File: src/rtl/esfa_pkg.sv
// esfa_pkg: shared types for the ESFA storage cell.
//   esfa_op_e         - 4-bit opcode carried on req_op (9..15 are illegal)
//   esfa_cell_state_e - request/response FSM states
//   esfa_rec_t        - element record at the default 8-bit widths, for
//                       controller-side views of a cell's contents
package esfa_pkg;

  typedef enum logic [3:0] {
    OP_UPDATE       = 4'd0,
    OP_LOOKUP       = 4'd1,
    OP_ENCODE       = 4'd2,
    OP_CONGRUE_UP   = 4'd3,
    OP_CONGRUE_DOWN = 4'd4,
    OP_MARK_AVAIL   = 4'd5,
    OP_ENRANK       = 4'd6,
    OP_DEBUG        = 4'd7,
    OP_CLEAR        = 4'd8
  } esfa_op_e;

  typedef enum logic [1:0] {
    IDLE = 2'd0,
    EXEC = 2'd1,
    RESP = 2'd2
  } esfa_cell_state_e;

  localparam int ESFA_DEF_W = 8;

  typedef struct packed {
    logic                  arr_def;
    logic                  elt_def;
    logic [ESFA_DEF_W-1:0] code;
    logic [ESFA_DEF_W-1:0] low;
    logic [ESFA_DEF_W-1:0] high;
    logic [ESFA_DEF_W-1:0] idx;
    logic [ESFA_DEF_W-1:0] val;
    logic [ESFA_DEF_W-1:0] rank;
  } esfa_rec_t;

endpackage

File: src/rtl/esfa_cell_param_if.sv
// esfa_cell_param_if: request/response bus between the array controller
// (master) and one ESFA cell (slave).
//   req_valid/req_ready     request handshake (controller -> cell)
//   req_op/index/value/meta request operands, req_meta_vld qualifies req_meta
//   resp_valid/resp_ready   response handshake (cell -> controller)
//   resp_hit/value/context  opcode result, resp_err flags illegal opcodes
interface esfa_cell_param_if #(
  parameter int HANDLE_W = 8,
  parameter int IDX_W    = 8,
  parameter int DATA_W   = 8
);
  logic                req_valid;
  logic                req_ready;
  logic [3:0]          req_op;
  logic [IDX_W-1:0]    req_index;
  logic [DATA_W-1:0]   req_value;
  logic [HANDLE_W-1:0] req_meta;
  logic                req_meta_vld;
  logic                resp_valid;
  logic                resp_ready;
  logic                resp_hit;
  logic [DATA_W-1:0]   resp_value;
  logic [DATA_W-1:0]   resp_context;
  logic                resp_err;

  modport master (
    output req_valid, req_op, req_index, req_value, req_meta, req_meta_vld, resp_ready,
    input  req_ready, resp_valid, resp_hit, resp_value, resp_context, resp_err
  );

  modport slave (
    input  req_valid, req_op, req_index, req_value, req_meta, req_meta_vld, resp_ready,
    output req_ready, resp_valid, resp_hit, resp_value, resp_context, resp_err
  );
endinterface

File: src/rtl/esfa_cell_next.sv
// esfa_cell_next: purely combinational opcode decode for one ESFA cell.
// Given the latched operands and the current (pre-op) record it produces the
// next record and the response fields. Unchanged record fields pass through.
//   handle        cell identifier
//   op_i..meta_vld_i  latched request operands
//   *_i record    current record, *_o record next record
//   hit_o/value_o/context_o/err_o  response
// Option: ESFA_CELL_DEBUG_EN enables opcode 7 (DEBUG); otherwise it is illegal.
module esfa_cell_next
  import esfa_pkg::*;
#(
  parameter int HANDLE_W   = 8,
  parameter int IDX_W      = 8,
  parameter int DATA_W     = 8,
  parameter int RANK_W     = 8,
  parameter int NUM_ARRAYS = 8
) (
  input  logic [HANDLE_W-1:0] handle,
  input  logic [3:0]          op_i,
  input  logic [IDX_W-1:0]    index_i,
  input  logic [DATA_W-1:0]   value_i,
  input  logic [HANDLE_W-1:0] meta_i,
  input  logic                meta_vld_i,
  input  logic                arr_def_i,
  input  logic                elt_def_i,
  input  logic [HANDLE_W-1:0] code_i,
  input  logic [HANDLE_W-1:0] low_i,
  input  logic [HANDLE_W-1:0] high_i,
  input  logic [IDX_W-1:0]    idx_i,
  input  logic [DATA_W-1:0]   val_i,
  input  logic [RANK_W-1:0]   rank_i,
  output logic                arr_def_o,
  output logic                elt_def_o,
  output logic [HANDLE_W-1:0] code_o,
  output logic [HANDLE_W-1:0] low_o,
  output logic [HANDLE_W-1:0] high_o,
  output logic [IDX_W-1:0]    idx_o,
  output logic [DATA_W-1:0]   val_o,
  output logic [RANK_W-1:0]   rank_o,
  output logic                hit_o,
  output logic [DATA_W-1:0]   value_o,
  output logic [DATA_W-1:0]   context_o,
  output logic                err_o
);
  // One extra bit so NUM_ARRAYS == 2**HANDLE_W still compares correctly.
  localparam logic [HANDLE_W:0] NUM_ARR_C = (HANDLE_W+1)'(NUM_ARRAYS);

  logic meta_in_range;
  logic meta_is_self;
  logic target_is_self;
  logic owner_hit;

  assign meta_in_range  = {1'b0, meta_i} < NUM_ARR_C;
  assign meta_is_self   = meta_i == handle;
  // index and handle may differ in width; compare zero-extended
  assign target_is_self = 32'(index_i) == 32'(handle);
  assign owner_hit      = meta_vld_i && meta_in_range && arr_def_i && meta_is_self;

  always_comb begin
    arr_def_o = arr_def_i;
    elt_def_o = elt_def_i;
    code_o    = code_i;
    low_o     = low_i;
    high_o    = high_i;
    idx_o     = idx_i;
    val_o     = val_i;
    rank_o    = rank_i;
    hit_o     = 1'b0;
    value_o   = '0;
    context_o = '0;
    err_o     = 1'b0;
    case (op_i)
      OP_UPDATE: begin
        hit_o     = meta_vld_i && meta_is_self;
        value_o   = DATA_W'(handle);
        context_o = DATA_W'(handle);
        if (meta_vld_i && meta_is_self) begin
          arr_def_o = 1'b1;
          elt_def_o = 1'b1;
          code_o    = handle;
          low_o     = handle;
          high_o    = handle;
          idx_o     = index_i;
          val_o     = value_i;
          rank_o    = RANK_W'(1);
        end
      end
      OP_LOOKUP: begin
        hit_o     = (idx_i == index_i) && (low_i <= meta_i) && (meta_i <= high_i)
                    && meta_vld_i && elt_def_i;
        value_o   = val_i;
        context_o = DATA_W'(rank_i);
      end
      OP_ENCODE: begin
        hit_o     = owner_hit;
        value_o   = DATA_W'(code_i);
        context_o = DATA_W'(code_i);
      end
      OP_CONGRUE_UP: begin
        if (target_is_self && meta_vld_i) begin
          code_o = meta_i + 1'b1;
          low_o  = meta_i + 1'b1;
          high_o = meta_i + 1'b1;
          rank_o = RANK_W'(value_i + 1'b1);
        end else if (meta_vld_i) begin
          if (arr_def_i && (code_i > meta_i)) code_o = code_i + 1'b1;
          if (elt_def_i) begin
            if (low_i > meta_i)   low_o  = low_i + 1'b1;
            if (high_i >= meta_i) high_o = high_i + 1'b1;
          end
        end
      end
      OP_CONGRUE_DOWN: begin
        // The three clauses are independent and all read pre-op values.
        if (target_is_self && meta_vld_i) begin
          arr_def_o = 1'b0;
          rank_o    = '0;
        end
        if (elt_def_i && meta_vld_i) begin
          if (meta_i < low_i) begin
            low_o  = low_i - 1'b1;
            high_o = high_i - 1'b1;
          end else if (meta_i <= high_i) begin
            // a single-slot range disappears instead of going negative
            if (low_i == high_i) begin
              elt_def_o = 1'b0;
              arr_def_o = 1'b0;
            end else begin
              high_o = high_i - 1'b1;
            end
          end
        end
        if (arr_def_i && meta_vld_i && (code_i > meta_i)) code_o = code_i - 1'b1;
      end
      OP_MARK_AVAIL: begin
        hit_o     = !elt_def_i;
        value_o   = DATA_W'(handle);
        context_o = DATA_W'(handle);
      end
      OP_ENRANK: begin
        hit_o     = owner_hit;
        value_o   = DATA_W'(rank_i);
        context_o = DATA_W'(rank_i);
      end
`ifdef ESFA_CELL_DEBUG_EN
      OP_DEBUG: begin
        hit_o     = meta_in_range && meta_is_self;
        value_o   = DATA_W'({arr_def_i, elt_def_i});
        context_o = DATA_W'({arr_def_i, elt_def_i});
      end
`endif
      OP_CLEAR: begin
        arr_def_o = 1'b0;
        elt_def_o = 1'b0;
        code_o    = '0;
        low_o     = '0;
        high_o    = '0;
        idx_o     = '0;
        val_o     = '0;
        rank_o    = '0;
        hit_o     = 1'b1;
      end
      default: begin
        err_o = 1'b1;
      end
    endcase
  end
endmodule

File: src/rtl/esfa_cell_param.sv
// esfa_cell_param: one ESFA storage cell. Accepts a request in IDLE, executes
// it on the following edge (record + response registered), then holds the
// response until the controller takes it.
//   clk    rising-edge clock
//   rst_n  asynchronous active-low reset (drops any transaction, clears record)
//   handle static cell identifier
//   bus    esfa_cell_param_if slave port (request/response handshake)
// Option: define ESFA_CELL_DEBUG_EN to enable the DEBUG opcode.
module esfa_cell_param
  import esfa_pkg::*;
#(
  parameter int HANDLE_W   = 8,
  parameter int IDX_W      = 8,
  parameter int DATA_W     = 8,
  parameter int RANK_W     = 8,
  parameter int NUM_ARRAYS = 8
) (
  input  logic                clk,
  input  logic                rst_n,
  input  logic [HANDLE_W-1:0] handle,
  esfa_cell_param_if.slave    bus
);
  esfa_cell_state_e state_q, state_d;

  logic [3:0]          op_q;
  logic [IDX_W-1:0]    index_q;
  logic [DATA_W-1:0]   value_q;
  logic [HANDLE_W-1:0] meta_q;
  logic                meta_vld_q;

  logic                arr_def_q, arr_def_d;
  logic                elt_def_q, elt_def_d;
  logic [HANDLE_W-1:0] code_q, code_d;
  logic [HANDLE_W-1:0] low_q, low_d;
  logic [HANDLE_W-1:0] high_q, high_d;
  logic [IDX_W-1:0]    idx_q, idx_d;
  logic [DATA_W-1:0]   val_q, val_d;
  logic [RANK_W-1:0]   rank_q, rank_d;

  logic                hit_q, hit_d;
  logic [DATA_W-1:0]   rvalue_q, rvalue_d;
  logic [DATA_W-1:0]   rcontext_q, rcontext_d;
  logic                err_q, err_d;

  logic accept;
  assign accept = (state_q == IDLE) && bus.req_valid;

  // state register
  always_ff @(posedge clk or negedge rst_n) begin
    if (!rst_n) state_q <= IDLE;
    else        state_q <= state_d;
  end

  // next-state logic
  always_comb begin
    state_d = state_q;
    case (state_q)
      IDLE:    if (bus.req_valid)  state_d = EXEC;
      EXEC:                        state_d = RESP;
      RESP:    if (bus.resp_ready) state_d = IDLE;
      default:                     state_d = IDLE;
    endcase
  end

  // outputs
  always_comb begin
    bus.req_ready    = (state_q == IDLE);
    bus.resp_valid   = (state_q == RESP);
    bus.resp_hit     = hit_q;
    bus.resp_value   = rvalue_q;
    bus.resp_context = rcontext_q;
    bus.resp_err     = err_q;
  end

  esfa_cell_next #(
    .HANDLE_W  (HANDLE_W),
    .IDX_W     (IDX_W),
    .DATA_W    (DATA_W),
    .RANK_W    (RANK_W),
    .NUM_ARRAYS(NUM_ARRAYS)
  ) u_next (
    .handle    (handle),
    .op_i      (op_q),
    .index_i   (index_q),
    .value_i   (value_q),
    .meta_i    (meta_q),
    .meta_vld_i(meta_vld_q),
    .arr_def_i (arr_def_q),
    .elt_def_i (elt_def_q),
    .code_i    (code_q),
    .low_i     (low_q),
    .high_i    (high_q),
    .idx_i     (idx_q),
    .val_i     (val_q),
    .rank_i    (rank_q),
    .arr_def_o (arr_def_d),
    .elt_def_o (elt_def_d),
    .code_o    (code_d),
    .low_o     (low_d),
    .high_o    (high_d),
    .idx_o     (idx_d),
    .val_o     (val_d),
    .rank_o    (rank_d),
    .hit_o     (hit_d),
    .value_o   (rvalue_d),
    .context_o (rcontext_d),
    .err_o     (err_d)
  );

  // operands on the accept edge; record and response on the EXEC edge
  always_ff @(posedge clk or negedge rst_n) begin
    if (!rst_n) begin
      op_q       <= '0;
      index_q    <= '0;
      value_q    <= '0;
      meta_q     <= '0;
      meta_vld_q <= 1'b0;
      arr_def_q  <= 1'b0;
      elt_def_q  <= 1'b0;
      code_q     <= '0;
      low_q      <= '0;
      high_q     <= '0;
      idx_q      <= '0;
      val_q      <= '0;
      rank_q     <= '0;
      hit_q      <= 1'b0;
      rvalue_q   <= '0;
      rcontext_q <= '0;
      err_q      <= 1'b0;
    end else begin
      if (accept) begin
        op_q       <= bus.req_op;
        index_q    <= bus.req_index;
        value_q    <= bus.req_value;
        meta_q     <= bus.req_meta;
        meta_vld_q <= bus.req_meta_vld;
      end
      if (state_q == EXEC) begin
        arr_def_q  <= arr_def_d;
        elt_def_q  <= elt_def_d;
        code_q     <= code_d;
        low_q      <= low_d;
        high_q     <= high_d;
        idx_q      <= idx_d;
        val_q      <= val_d;
        rank_q     <= rank_d;
        hit_q      <= hit_d;
        rvalue_q   <= rvalue_d;
        rcontext_q <= rcontext_d;
        err_q      <= err_d;
      end
    end
  end
endmodule

File: src/flat_wrapper.sv
// flat-port wrapper written by rule: the top's interface ports become plain ports
module esfa_cell_param_flat import esfa_pkg::*;
#(
  parameter int HANDLE_W   = 8,
  parameter int IDX_W      = 8,
  parameter int DATA_W     = 8,
  parameter int RANK_W     = 8,
  parameter int NUM_ARRAYS = 8
)
  (clk, rst_n, handle, bus_req_valid, bus_req_op, bus_req_index, bus_req_value, bus_req_meta, bus_req_meta_vld, bus_resp_ready, bus_req_ready, bus_resp_valid, bus_resp_hit, bus_resp_value, bus_resp_context, bus_resp_err);
  esfa_cell_param_if #(.HANDLE_W(HANDLE_W), .IDX_W(IDX_W), .DATA_W(DATA_W)) bus_i ();
  input  logic clk;
  input  logic rst_n;
  input  logic [HANDLE_W-1:0] handle;
  input wire logic [$bits(bus_i.req_valid)-1:0] bus_req_valid;
  input wire logic [$bits(bus_i.req_op)-1:0] bus_req_op;
  input wire logic [$bits(bus_i.req_index)-1:0] bus_req_index;
  input wire logic [$bits(bus_i.req_value)-1:0] bus_req_value;
  input wire logic [$bits(bus_i.req_meta)-1:0] bus_req_meta;
  input wire logic [$bits(bus_i.req_meta_vld)-1:0] bus_req_meta_vld;
  input wire logic [$bits(bus_i.resp_ready)-1:0] bus_resp_ready;
  output wire logic [$bits(bus_i.req_ready)-1:0] bus_req_ready;
  output wire logic [$bits(bus_i.resp_valid)-1:0] bus_resp_valid;
  output wire logic [$bits(bus_i.resp_hit)-1:0] bus_resp_hit;
  output wire logic [$bits(bus_i.resp_value)-1:0] bus_resp_value;
  output wire logic [$bits(bus_i.resp_context)-1:0] bus_resp_context;
  output wire logic [$bits(bus_i.resp_err)-1:0] bus_resp_err;
  assign bus_i.req_valid = bus_req_valid;
  assign bus_i.req_op = bus_req_op;
  assign bus_i.req_index = bus_req_index;
  assign bus_i.req_value = bus_req_value;
  assign bus_i.req_meta = bus_req_meta;
  assign bus_i.req_meta_vld = bus_req_meta_vld;
  assign bus_i.resp_ready = bus_resp_ready;
  assign bus_req_ready = bus_i.req_ready;
  assign bus_resp_valid = bus_i.resp_valid;
  assign bus_resp_hit = bus_i.resp_hit;
  assign bus_resp_value = bus_i.resp_value;
  assign bus_resp_context = bus_i.resp_context;
  assign bus_resp_err = bus_i.resp_err;
  esfa_cell_param #(.HANDLE_W(HANDLE_W), .IDX_W(IDX_W), .DATA_W(DATA_W), .RANK_W(RANK_W), .NUM_ARRAYS(NUM_ARRAYS)) u_core (.clk(clk), .rst_n(rst_n), .handle(handle), .bus(bus_i));
endmodule
File: config.mk
export PLATFORM = asap7
export DESIGN_NAME = esfa_cell_param_flat
export DESIGN_NICKNAME = d
export VERILOG_FILES = /design/src/rtl/esfa_pkg.sv /design/src/rtl/esfa_cell_param_if.sv /design/src/rtl/esfa_cell_next.sv /design/src/rtl/esfa_cell_param.sv /design/src/flat_wrapper.sv
export SDC_FILE = /design/constraint.sdc
export NUM_CORES = 1
export LEC_CHECK = 0
export BUFFER_PORTS_ARGS = -buffer_cell BUFx2_ASAP7_75t_R
export CAP_MARGIN = 20
export CORE_ASPECT_RATIO = 0.8
export CORE_UTILIZATION = 60
export CORNER = TC
export CTS_BUF_LIST = BUFx8_ASAP7_75t_R
export CTS_CLUSTER_SIZE = 20
export DETAILED_ROUTE_END_ITERATION = 8
export MAX_ROUTING_LAYER = M5
export PLACE_DENSITY_LB_ADDON = 0.2
export SLEW_MARGIN = 30
export SYNTH_ARGS = -nofsm -noshare
export SYNTH_HDL_FRONTEND = slang
export SYNTH_SLANG_ARGS = --single-unit
File: constraint.sdc
# times in ps, capacitances in fF
create_clock -name clk -period 440 [get_ports clk]
set_clock_uncertainty 15 [all_clocks]
set_input_delay 22 -clock clk [delete_from_list [all_inputs] [get_ports clk]]
set_output_delay 22 -clock clk [all_outputs]
set_load 2 [all_outputs]
# --- Word-level counts from Yosys, hierarchy flattened ---
# Cells that the tools add are included.
word_totals:
  ff_bits: 99
  latchBits: 0
  ramBits: 0
  romBits: 0
  output_inout_bits: 20
  memories: 0
op_classes:
  addsub: 8
  multipliers: 0
  div_mod_pow: 0
  magnitude_cmp: 7
  eq_ne: 31
  shift: 0
  mux: 49
  n_bitwise: 0
  n_reduce_logical: 32
op_table:
  columns: ["operator", "n"]
  rows:
  - ["$mux W8", 24]
  - ["$pmux W8 S4", 5]
  - ["$add A8 B1 Y8 const B", 5]
  - ["$eq A8 B8 Y1", 4]
  - ["$pmux W8 S2", 2]
  - ["$pmux W8 S3", 1]
  - ["$sub A8 B1 Y8 const B", 3]
  - ["$ne A2 B2 Y1 const B", 11]
  - ["$gt A8 B8 Y1", 2]
  - ["$le A8 B8 Y1", 2]
  - ["$ne A3 B3 Y1 const B", 5]
  - ["$logic_and A1 B1 Y1", 14]
  - ["$eq A4 B3 Y1 const B", 3]
  - ["$mux W1", 11]
  - ["$reduce_and A9 Y1", 1]
  - ["$eq A4 B2 Y1 const B", 2]
  - ["$ge A8 B8 Y1", 1]
  - ["$lt A8 B4 Y1 const B", 1]
  - ["$lt A8 B8 Y1", 1]
  - ["$reduce_and A8 Y1", 1]
  - ["$reduce_or A8 Y1", 1]
  - ["$reduce_and A7 Y1", 1]
  - ["$ne A3 B2 Y1 const B", 2]
  - ["$pmux W1 S3", 2]
  - ["other kinds (18)", 22]

# --- Depth between registers and ports, before layout ---
# Gate-level depths: netlist of run 1.
logic_depth:
  depth_word: 8
  mapped_depth: 10
  depth_no_buf: 7

# --- Cells and area by module ---
# From an unflattened synthesis of run 1, not the netlist that was laid out.
hier_totals:
  cells_unflattened: 955
  area_unflattened_um2: 119.585
by_module_without_submodules:
  columns: ["module", "n_inst", "cells_per_inst", "area_each_um2"]
  rows:
  - ["esfa_cell_param", 1, 427, 62.490]
  - ["esfa_cell_next", 1, 528, 57.095]

# --- Worst setup path before layout of run 1 ---
# Ideal clock, no wire load.
synth_path:
  kind: "register to register"
  from: "register u_core.meta_q[6]"
  to: "register u_core.val_q[0]"
  setup_ps: 28.5
  t_arrival_ps: 346.4
  required_ps: 396.5
  path_slack_ps: 50.1
  stages_incl_launch_ff: 9
  period_less_slack_ps: 389.9
  path_cell_list: "DFFASRHQNx1 BUFx4f AO222x2 OR4x1 OR4x1 OR5x1 BUFx2 BUFx3 OAI22x1"
synth_between:
  elab_chain_cells: 4
synth_lines:
  columns: ["item", "line", "rtl"]
  rows:
  - ["start, declared", "esfa_cell_param.sv:28", "logic [HANDLE_W-1:0] meta_q;"]
  - ["start signal, assigned", "esfa_cell_param.sv:135", "meta_q <= bus.req_meta;"]
  - ["$eq A8 B8 Y1", "esfa_cell_next.sv:54", "assign meta_is_self = meta_i == handle;"]
  - ["$logic_and A1 B1 Y1", "esfa_cell_next.sv:77", "if (meta_vld_i && meta_is_self) begin"]
  - ["$ne A2 B2 Y1 (no source line)", null, null]
  - ["$reduce_and A3 Y1 (no source line)", null, null]
  - ["end signal, assigned", "esfa_cell_param.sv:145", "val_q <= val_d;"]
  - ["end, declared", "esfa_cell_param.sv:37", "logic [DATA_W-1:0] val_q, val_d;"]
# No other way between the ends.
# A chain may end at the register's enable or synchronous reset.

# --- Final worst setup path of run 1 ---
layout_path:
  from: "register u_core.meta_q[6]"
  to: "register u_core.high_q[7]"
layout_between:
  elab_chain_cells: 4
layout_lines:
  columns: ["item", "line", "rtl"]
  rows:
  - ["$lt A8 B8 Y1 or $eq A8 B8 Y1 (tied branches)", "esfa_cell_next.sv:120, esfa_cell_next.sv:54", null]
  - ["$mux W8 or $logic_and A1 B1 Y1 (tied branches)", "esfa_cell_next.sv:120, esfa_cell_next.sv:77", null]
  - ["$mux W8 or $ne A2 B2 Y1 (tied branches)", null, null]
  - ["$pmux W8 S4 or $reduce_and A9 Y1 (tied branches)", null, null]
  - ["end signal, assigned", "esfa_cell_param.sv:143", "high_q <= high_d;"]
  - ["end, declared", "esfa_cell_param.sv:35", "logic [HANDLE_W-1:0] high_q, high_d;"]
# Parallel ways exist; a longest one is shown, timed or not. The select of a mux whose other input is x is not followed.

==> results.sh, run 1 <==
export IMPL_cp_end_kind="flop"
export IMPL_finalHoldViolCount=0
export IMPL_async_flop_share_pct=100.0
export IMPL_required_ps=466
export IMPL_synthSimpleGateAreaFrac_pct=16.89
export IMPL_yosysSeqAreaShare_pct=35.20
export IMPL_core_area_um2=172.4
export IMPL_rsz0062_at_grt="no"
export IMPL_fin_util_pct=72.41
export IMPL_start_kind="flop"
export IMPL_post_place_ws_ps=42.35
export IMPL_cts_tree="done"
export IMPL_grt_overflow=0
export IMPL_cp_arrival_ps=436
export IMPL_synth_area_per_cell_um2=0.1416
export IMPL_p_clk_share_pct=9.5
export IMPL_grt_pass1_wl_um=4032
export IMPL_relSlewSlack_pct=45.58
export IMPL_clk_path_buf_depth=2
export IMPL_clock_sinks=99
export IMPL_ys_flop_type="DFFASRHQNx1"
export IMPL_grtUsageTotal_pct=17.62
export IMPL_synth_seq_cells=99
export IMPL_postCtsSetupBuffers=0
export IMPL_p_switching_mw=0.9028
export IMPL_cap_violations=0
export IMPL_grt_max_degree=54
export IMPL_drc=0
export IMPL_dieArea_um2=235.4
export IMPL_syn2layout_area_growth_pct=17.08
export IMPL_crit_chain="BUFx3, XNOR2x2, AND4x1, AND5x1, AND2x2, OR4x1, NAND2x2, OA21x2"
export IMPL_ys_types=42
export IMPL_route_m3_wl_um=1198
export IMPL_powerDensity_nw_per_um2=16620
export IMPL_synth_compound_area_share_pct=29.09
export IMPL_finalPower_mw=2.075
export IMPL_cp_slowest_cell="DFFASRHQNx1"
export IMPL_layout_nets=1009
export IMPL_grt_pass1_vias=7528
export IMPL_fin_crit_sh_pct=93.06
export IMPL_die_width_um=16.90
export IMPL_fin_hold_ws_ps=1.778
export IMPL_wl_um=2593
export IMPL_hpwlAfterDp_um=1889
export IMPL_dr_pass1_iters=4
export IMPL_yosys_warnings=1
export IMPL_power_frac_comb_pct=60.1
export IMPL_port_buffers=60
export IMPL_final_cell_mix="137 x BUFx2, 99 x DFFASRHQNx1, 99 x TIEHIx1"
export IMPL_netlist_area_um2=106.6
export IMPL_num_antenna_cells=0
export IMPL_max_stage_delay_ps=70
export IMPL_avgRoutedWirePerCell_um=2.449
export IMPL_setup_slack_ps=30.54
export IMPL_ir_drop_uv=6583
export IMPL_mostFrequentLayoutCell="BUFx2"
export IMPL_clk_pin_slew_ps=21
export IMPL_setup_viol=0
export IMPL_max_freq_mhz=2442
export IMPL_synth_xor_area_share_pct=11.58
export IMPL_routed_top_layer="M5"
export IMPL_numCtsBuffers=9
export IMPL_crit_type="reg2reg"
export IMPL_drt_first_iter_violations=282
export IMPL_wl_m2_um=919
export IMPL_final_layout_size_suffix_gt1_share_pct=37.20
export IMPL_p_leak_nw=85.63
export IMPL_start_util_pct=61.84
export IMPL_finalSetupTns_ps=0
export IMPL_final_max_slew_viol_count=0
export IMPL_fp_dieH_um=13.92
export IMPL_antenna_left=0
export IMPL_p_seq_share_pct=30.4
export IMPL_place_gp_congestion=0.7313
export IMPL_p_sw_share_pct=43.52
export IMPL_worst_pin_slew_ps=174.1
export IMPL_cts_htree_levels=3
export IMPL_synth_comb_area_leader="compound AO/OA/AOI/OAI gates"
export IMPL_rows=43
export IMPL_path_max_fanout=9
export IMPL_clock_latency_ps=60
export IMPL_p_int_mw=1.172
export IMPL_io_pins=61
export IMPL_min_period_ps=409.5
export IMPL_dr_total_vias=8449
export IMPL_synth_cells=753
export IMPL_drt_vias_per_instance=7.978
export IMPL_synthAdderAreaFrac_pct=0
export IMPL_min_path_type="in2reg"
export IMPL_cts_root_buf="BUFx8"
export IMPL_status="finished clean"
export IMPL_dr_wl_m4_um=421
-- cell usage after synthesis (all sizes together) (2+ instances only) --
library cell	instances	area [µm²]
OR3	20	1.750
AND2	16	1.400
DFFASRHQN	99	37.53
OR4	10	1.021
AOI22	22	3.208
AND5	3	0.5249
AO32	12	1.400
OA211	10	1.166
AO21	80	6.998
XNOR2	74	11.87
INV	56	2.449
NOR2	45	3.937
OR5	2	0.2333
AO31	4	0.9331
OA21	31	3.164
AO222	4	0.6998
XOR2	3	0.4811
OR2	8	0.6998
OAI22	19	2.770
AO221	6	0.8748
NAND2	32	2.974
AO22	4	0.5249
NAND3	2	0.3208
AO211	2	0.4666
OA22	11	1.604
OAI21	25	2.916
AOI221	2	0.4082
AND3	23	2.012
BUF	69	5.234
AND4	26	2.654
OA31	2	0.4374
AOI21	23	2.683
NOR3	3	0.4811
AOI211	2	0.3499
-- flip-flops by register name (all words and copies together), names as in the netlist --
signal	cells
u_core.arr_def_q	1
u_core.bus.resp_context	8
u_core.bus.resp_err	1
u_core.bus.resp_hit	1
u_core.bus.resp_value	8
u_core.code_q	8
u_core.elt_def_q	1
u_core.high_q	8
u_core.idx_q	8
u_core.index_q	8
u_core.low_q	8
u_core.meta_q	8
u_core.meta_vld_q	1
u_core.op_q	4
u_core.rank_q	8
u_core.state_q	2
u_core.val_q	8
u_core.value_q	8
-- per-layer routing --
metal	vias up	track usage (%)
M2	4553	33.75
M7	-	-
M3	823	25.71
M6	0	-
M5	0	2.173
M4	77	4.871
M1	2996	-
-- power by group through the flow --
stage	Combinational, mW	Sequential, mW	Clock [mW]
after floorplan	1.10	0.558	0
after global placement	1.18	0.630	0
after detailed placement	1.20	0.634	0
after CTS	1.23	0.627	0.198
after global routing	1.29	0.640	0.206
final	1.25	0.631	0.198
-- area by class of cell --
cell class / count / area (µm²)
Clock buffer: 9 / 1.575
Tap cell: 86 / 2.508
Tie cell: 99 / 4.330
Sequential cell: 99 / 37.53
Inverter: 56 / 2.449
Clock inverter: 7 / 1.531
Timing Repair Buffer: 175 / 13.54
Fill cell: 856 / 47.57
Multi-Input combinational cell: 528 / 61.37
-- worst max-delay path, delay by kind of cell (launching register included) --
kind	cells	cell delay, ps
flops	1	70
buf+inv	1	35
compound gates	1	33
simple gates	5	194
xor+xnor	1	42
-- final timing paths --
check,from,endpoint,slack (ps),cells past startpoint
max,u_core.meta_q[6],u_core.high_q[7],31,8
min,bus_req_op[1],u_core.op_q[1],2,4
max reg2reg,u_core.meta_q[6],u_core.high_q[7],31,8
min reg2reg,u_core.bus.resp_value[6],u_core.bus.resp_value[6],42,1
max in group asynchronous,rst_n,u_core.arr_def_q,292,5
min in group asynchronous,rst_n,u_core.state_q[0],11,4
-- metrics by stage --
| step | instances | area, µm² |
|---|---|---|
| 3_5_place_dp | 965 | 116.0 |
| 4_1_cts | 1057 | 124.7 |
| 6_report | 1059 | 124.8 |
| 2_1_floorplan | 851 | 110.9 |
| 5_1_grt | 1059 | 124.8 |
| 3_3_place_gp | 965 | 116.0 |
-- cells by family (layout without fill, tap and decap cells) --
family / after synthesis / in the layout
AOI/OAI and AO/OA: 261 / 261
DFF: 99 / 99
xor gates and xnor gates: 77 / 77
buffers and inverters: 125 / 247
other: 1 / 99
and+or+nand+nor: 190 / 190
-- timing repair --
action,in CTS,in global routing
endpoints found under the hold margin,97,2
hold buffers,76,2
gates resized for setup,0,0
setup endpoints to repair,0,0
(Power assumes the default switching activity.)
==> run 2, diff against run 1 <==
--- a/config.mk
+++ b/config.mk
@@ -7,10 +7,13 @@
 export LEC_CHECK = 0
 export BUFFER_PORTS_ARGS = -buffer_cell BUFx2_ASAP7_75t_R
 export CAP_MARGIN = 20
+export CELL_PAD_IN_SITES_DETAIL_PLACEMENT = 0
+export CELL_PAD_IN_SITES_GLOBAL_PLACEMENT = 2
 export CORE_ASPECT_RATIO = 0.8
-export CORE_UTILIZATION = 60
+export CORE_UTILIZATION = 43
 export CORNER = TC
 export CTS_BUF_LIST = BUFx8_ASAP7_75t_R
+export CTS_CLUSTER_DIAMETER = 8
 export CTS_CLUSTER_SIZE = 20
 export DETAILED_ROUTE_END_ITERATION = 8
 export MAX_ROUTING_LAYER = M5
==> run 2 against run 1 <==
Clock-buffer cell count unchanged. Sequential share of layout area is 0.39 points lower. Largest power group unchanged. Highest routed layer unchanged. Critical path depth is the same. Total power up 1.2%. Combinational power increased by 4%. Die area up 34%. Utilization decreased by 20 points. Critical endpoint is now u_core.rank_q[4]. Setup slack lost 18 ps.
==> results.sh, run 2 (same netlist as run 1, synthesis figures left out) <==
export IMPL_clk_path_buf_depth=2
export IMPL_final_layout_size_suffix_gt1_share_pct=38.28
export IMPL_numCtsBuffers=9
export IMPL_cts_htree_levels=3
export IMPL_crit_type="reg2reg"
export IMPL_ir_drop_uv=3548
export IMPL_worst_pin_slew_ps=176.7
export IMPL_min_period_ps=427.3
export IMPL_dr_total_vias=8434
export IMPL_grt_overflow=0
export IMPL_start_util_pct=44.12
export IMPL_setup_viol=0
export IMPL_dieArea_um2=315.3
export IMPL_status="finished clean"
export IMPL_grt_pass1_wl_um=4163
export IMPL_grt_pass1_vias=7419
export IMPL_max_freq_mhz=2340
export IMPL_clock_latency_ps=58
export IMPL_path_max_fanout=15
export IMPL_rows=51
export IMPL_core_area_um2=241.7
export IMPL_finalHoldViolCount=0
export IMPL_final_max_slew_viol_count=0
export IMPL_required_ps=464
export IMPL_cts_tree="done"
export IMPL_cp_end_kind="flop"
export IMPL_final_cell_mix="137 x BUFx2, 99 x DFFASRHQNx1, 99 x TIEHIx1"
export IMPL_start_kind="flop"
export IMPL_cts_root_buf="BUFx8"
export IMPL_fp_dieH_um=16.08
export IMPL_dr_pass1_iters=4
export IMPL_hpwlAfterDp_um=2037
export IMPL_final_cells=1092
export IMPL_wl_um=2720
export IMPL_relSlewSlack_pct=44.78
export IMPL_drt_vias_per_instance=7.723
export IMPL_avgRoutedWirePerCell_um=2.491
export IMPL_rsz0062_at_grt="no"
export IMPL_drc=0
export IMPL_min_path_type="in2async"
export IMPL_antenna_left=0
export IMPL_grtUsageTotal_pct=13.62
export IMPL_layout_nets=1026
export IMPL_num_antenna_cells=0
export IMPL_port_buffers=60
export IMPL_syn2layout_area_growth_pct=18.62
export IMPL_finalSetupTns_ps=0
export IMPL_clk_pin_slew_ps=23
export IMPL_finalPower_mw=2.099
export IMPL_io_pins=61
export IMPL_fin_hold_ws_ps=1.600
export IMPL_die_width_um=19.61
export IMPL_clock_sinks=99
export IMPL_cp_arrival_ps=452
export IMPL_mostFrequentLayoutCell="BUFx2"
export IMPL_powerDensity_nw_per_um2=16600
export IMPL_p_leak_nw=87.66
export IMPL_fin_crit_sh_pct=97.12
export IMPL_cap_violations=0
export IMPL_place_gp_congestion=0.6642
export IMPL_drt_first_iter_violations=305
export IMPL_postCtsSetupBuffers=0
export IMPL_dpl_cell_count=997
export IMPL_grt_max_degree=52
## run 2: layout make-up
| class | count | area, µm² |
|---|---|---|
| multi-input combinational | 528 | 61.37 |
| tap | 102 | 2.974 |
| inverter | 56 | 2.449 |
| clock inverter | 7 | 1.225 |
| timing repair buffer | 192 | 15.03 |
| tie | 99 | 4.330 |
| fill | 1296 | 115.2 |
| sequential | 99 | 37.53 |
| clock buffer | 9 | 1.575 |
## run 2: worst paths after layout
path / startpoint / end / slack, ps / cells past startpoint
worst max-delay path: u_core.meta_q[3] / u_core.rank_q[4] / 13 / 8
worst min register to register: u_core.bus.resp_value[1] / u_core.bus.resp_value[1] / 42 / 1
worst min-delay path: rst_n / u_core.rank_q[0] / 2 / 4
min in group clk: bus_req_meta[5] / u_core.meta_q[5] / 2 / 4
max in group asynchronous: rst_n / u_core.high_q[7] / 341 / 4
worst max register to register: u_core.meta_q[3] / u_core.rank_q[4] / 13 / 8
## run 2: per-stage QoR
stage	instance area [µm²]	worst slack (ps)	util (%)
final	126.5	12.68	52.34
after global routing	126.5	8.124	52.34
after CTS	126.2	20.81	52.21
after detailed placement	117.9	26.88	48.79
after global placement	117.9	29.63	48.79
after floorplan	110.9	50.07	-
## run 2: timing repair
| item | in CTS | in global routing |
|---|---|---|
| endpoints found under the setup margin | 0 | 0 |
| endpoints found under the hold margin | 81 | 4 |
| resized for setup | 0 | 0 |
| hold buffers | 75 | 4 |
## run 2: power by group
part | internal (mW) | switching (mW) | total, mW
clock network | 0.0823 | 0.115 | 0.197
logic | 0.658 | 0.637 | 1.30
registers | 0.449 | 0.158 | 0.607
total | 1.19 | 0.910 | 2.10
## run 2: critical path: stages, from the launching register on
cell	delay, ps
DFFASRHQNx1	71
AO222x2	48
OR4x1	33
OR4x1	53
AOI221x1	58
BUFx6f	42
NAND2x1	38
NAND2x1	22
OA21x2	24
## run 2: layer usage
layer	up-vias	global-route usage [%]	routed length [µm]
M4	46	2.375	265
M1	3030	-	-
M5	0	1.837	45
M2	4839	28.21	1195
M7	-	-	0
M3	519	18.83	1213
M6	0	-	0
==> run 3, diff against run 2 <==
==> constraint.sdc (replaced) <==
# times in ps, capacitances in fF
create_clock -name clk -period 440 [get_ports clk]
set_clock_uncertainty 15 [all_clocks]
set_input_delay 66 -clock clk [delete_from_list [all_inputs] [get_ports clk]]
set_output_delay 66 -clock clk [all_outputs]
set_load 2 [all_outputs]
==> run 3 against run 2 <==
Cell count down 7.2%. Global-route usage down 0.17 points. Critical path depth up 1. Sequential power up 3.6%. Maximum frequency up 0.79%. Critical endpoint is now u_core.rank_q[2]. Highest routed layer unchanged.
==> results.sh, run 3 (same netlist as run 1, synthesis figures left out) <==
export IMPL_die_width_um=19.61
export IMPL_rsz0062_at_grt="no"
export IMPL_power_frac_comb_pct=60.1
export IMPL_dr_total_vias=8001
export IMPL_cts_tree="done"
export IMPL_cap_violations=0
export IMPL_cts_root_buf="BUFx8"
export IMPL_clock_latency_ps=58
export IMPL_wl_um=2692
export IMPL_p_int_mw=1.174
export IMPL_rows=51
export IMPL_finalSetupTns_ps=0
export IMPL_drt_first_iter_violations=238
export IMPL_placed_cell_area_um2=117.9
export IMPL_p_sw_share_pct=43.21
export IMPL_worst_pin_slew_ps=154.3
export IMPL_dieArea_um2=315.3
export IMPL_grt_overflow=0
export IMPL_core_area_um2=241.7
export IMPL_num_antenna_cells=0
export IMPL_relSlewSlack_pct=51.77
export IMPL_grtUsageTotal_pct=13.45
export IMPL_fin_area_um2=121.0
export IMPL_grt_pass1_wl_um=4052
export IMPL_antenna_left=0
export IMPL_place_gp_congestion=0.6967
export IMPL_clock_sinks=99
export IMPL_worst_r2r_cell_count=9
export IMPL_clk_path_buf_depth=2
export IMPL_final_cell_mix="99 x DFFASRHQNx1, 99 x TIEHIx1, 80 x AO21x1"
export IMPL_p_switching_mw=0.8930
export IMPL_hpwlAfterDp_um=2054
export IMPL_required_ps=464
export IMPL_reg2reg_from="u_core.meta_q[3]"
export IMPL_io_pins=61
export IMPL_cts_resized=0
export IMPL_p_seq_share_pct=30.5
export IMPL_powerDensity_nw_per_um2=17090
export IMPL_start_kind="flop"
export IMPL_drt_vias_per_instance=7.898
export IMPL_path_max_fanout=21
export IMPL_clk_pin_slew_ps=21
export IMPL_r2r_slack_ps=16
export IMPL_fin_util_pct=50.06
export IMPL_min_path_type="in2async"
export IMPL_cp_end_kind="flop"
export IMPL_final_max_slew_viol_count=0
export IMPL_final_layout_size_suffix_gt1_share_pct=32.93
export IMPL_syn2layout_area_growth_pct=13.45
export IMPL_dpl_cell_count=995
export IMPL_cts_htree_levels=3
export IMPL_reg2reg_to="u_core.rank_q[2]"
export IMPL_status="finished clean"
export IMPL_dr_pass1_iters=4
export IMPL_finalHoldViolCount=0
export IMPL_min_period_ps=424.0
export IMPL_port_buffers=60
export IMPL_start_util_pct=44.12
export IMPL_layout_nets=947
export IMPL_p_leak_nw=82.43
export IMPL_ir_drop_uv=4166
export IMPL_fin_crit_sh_pct=96.35
export IMPL_avgRoutedWirePerCell_um=2.657
export IMPL_grt_pass1_vias=7052
export IMPL_p_clk_share_pct=9.5
export IMPL_setup_viol=0
export IMPL_final_cells=1013
export IMPL_cp_arrival_ps=448
export IMPL_fp_dieH_um=16.08
export IMPL_drc=0
export IMPL_numCtsBuffers=9
export IMPL_crit_type="reg2reg"
export IMPL_max_freq_mhz=2359
export IMPL_grt_max_degree=60
## run 3: cell count changes in the layout (fill, tap and decap cells not counted)
cell / change
INVx8: -1
BUFx10: -1
INVx6: -1
BUFx3: -5
BUFx8: +2
INVx4: +3
CKINVDCx10: -1
CKINVDCx6p67: +1
INVx2: -1
BUFx2: -78
BUFx6f: +5
INVx5: -2
## run 3: worst max-delay path by stage
stage / start / end / slack [ps] / cells past startpoint
after global routing: u_core.meta_q[3] / u_core.rank_q[4] / 10 / 9
after detailed placement: handle[1] / u_core.rank_q[4] / 15 / 9
after floorplan: u_core.meta_q[6] / u_core.val_q[0] / 50 / 8
after global placement: handle[1] / u_core.rank_q[4] / 19 / 9
final: u_core.meta_q[3] / u_core.rank_q[2] / 16 / 9
after CTS: u_core.meta_q[7] / u_core.rank_q[2] / 15 / 8
## run 3: metal layers
| metal | part of all wire (%) | track usage, % | routed length (µm) | up-vias |
|---|---|---|---|---|
| M4 | 9.2 | 2.894 | 248 | 51 |
| M3 | 45 | 18.45 | 1198 | 491 |
| M7 | 0 | - | 0 | - |
| M5 | 1.8 | 1.953 | 49 | 0 |
| M6 | 0 | - | 0 | 0 |
| M2 | 44 | 27.42 | 1194 | 4587 |
| M1 | - | - | - | 2872 |
## run 3: timing repair
item                       CTS  global route
setup endpoints to repair    0             3
setup buffers                0             2
hold endpoints to repair     0             0
hold buffers                 0             0
## run 3: layout make-up
type | instances | area [µm²]
inverter | 56 | 2.449
clock inverter | 5 | 0.9623
sequential | 99 | 37.53
timing repair buffer | 113 | 9.433
tap | 102 | 2.974
fill | 1279 | 120.7
clock buffer | 11 | 1.925
multi-input combinational | 528 | 61.37
tie | 99 | 4.330
## run 3: metrics by stage
stage | power (mW) | worst slack, ps | hold slack, ps
2_1_floorplan | 1.659 | 50.07 | 29.84
3_3_place_gp | 1.853 | 18.87 | 42.47
3_5_place_dp | 1.861 | 15.48 | 42.85
4_1_cts | 2.056 | 14.97 | 8.995
5_1_grt | 2.135 | 10.27 | 6.467
6_report | 2.067 | 16.04 | 8.027
## run 3: critical path, cell delays in order, from the launching register on
cell and delay [ps]:
DFFASRHQNx1 60, BUFx3 36, OAI22x1 16, OR4x1 40
OR4x1 54, AOI221x1 46, BUFx6f 40, NAND2x1 42
NAND2x1 23, OA21x2 24
## run 3: power groups by stage
stage / registers (mW) / clock network, mW / logic (mW)
2_1_floorplan: 0.558 / 0 / 1.10
3_3_place_gp: 0.636 / 0 / 1.22
3_5_place_dp: 0.638 / 0 / 1.22
4_1_cts: 0.631 / 0.199 / 1.23
5_1_grt: 0.641 / 0.207 / 1.29
6_report: 0.629 / 0.196 / 1.24
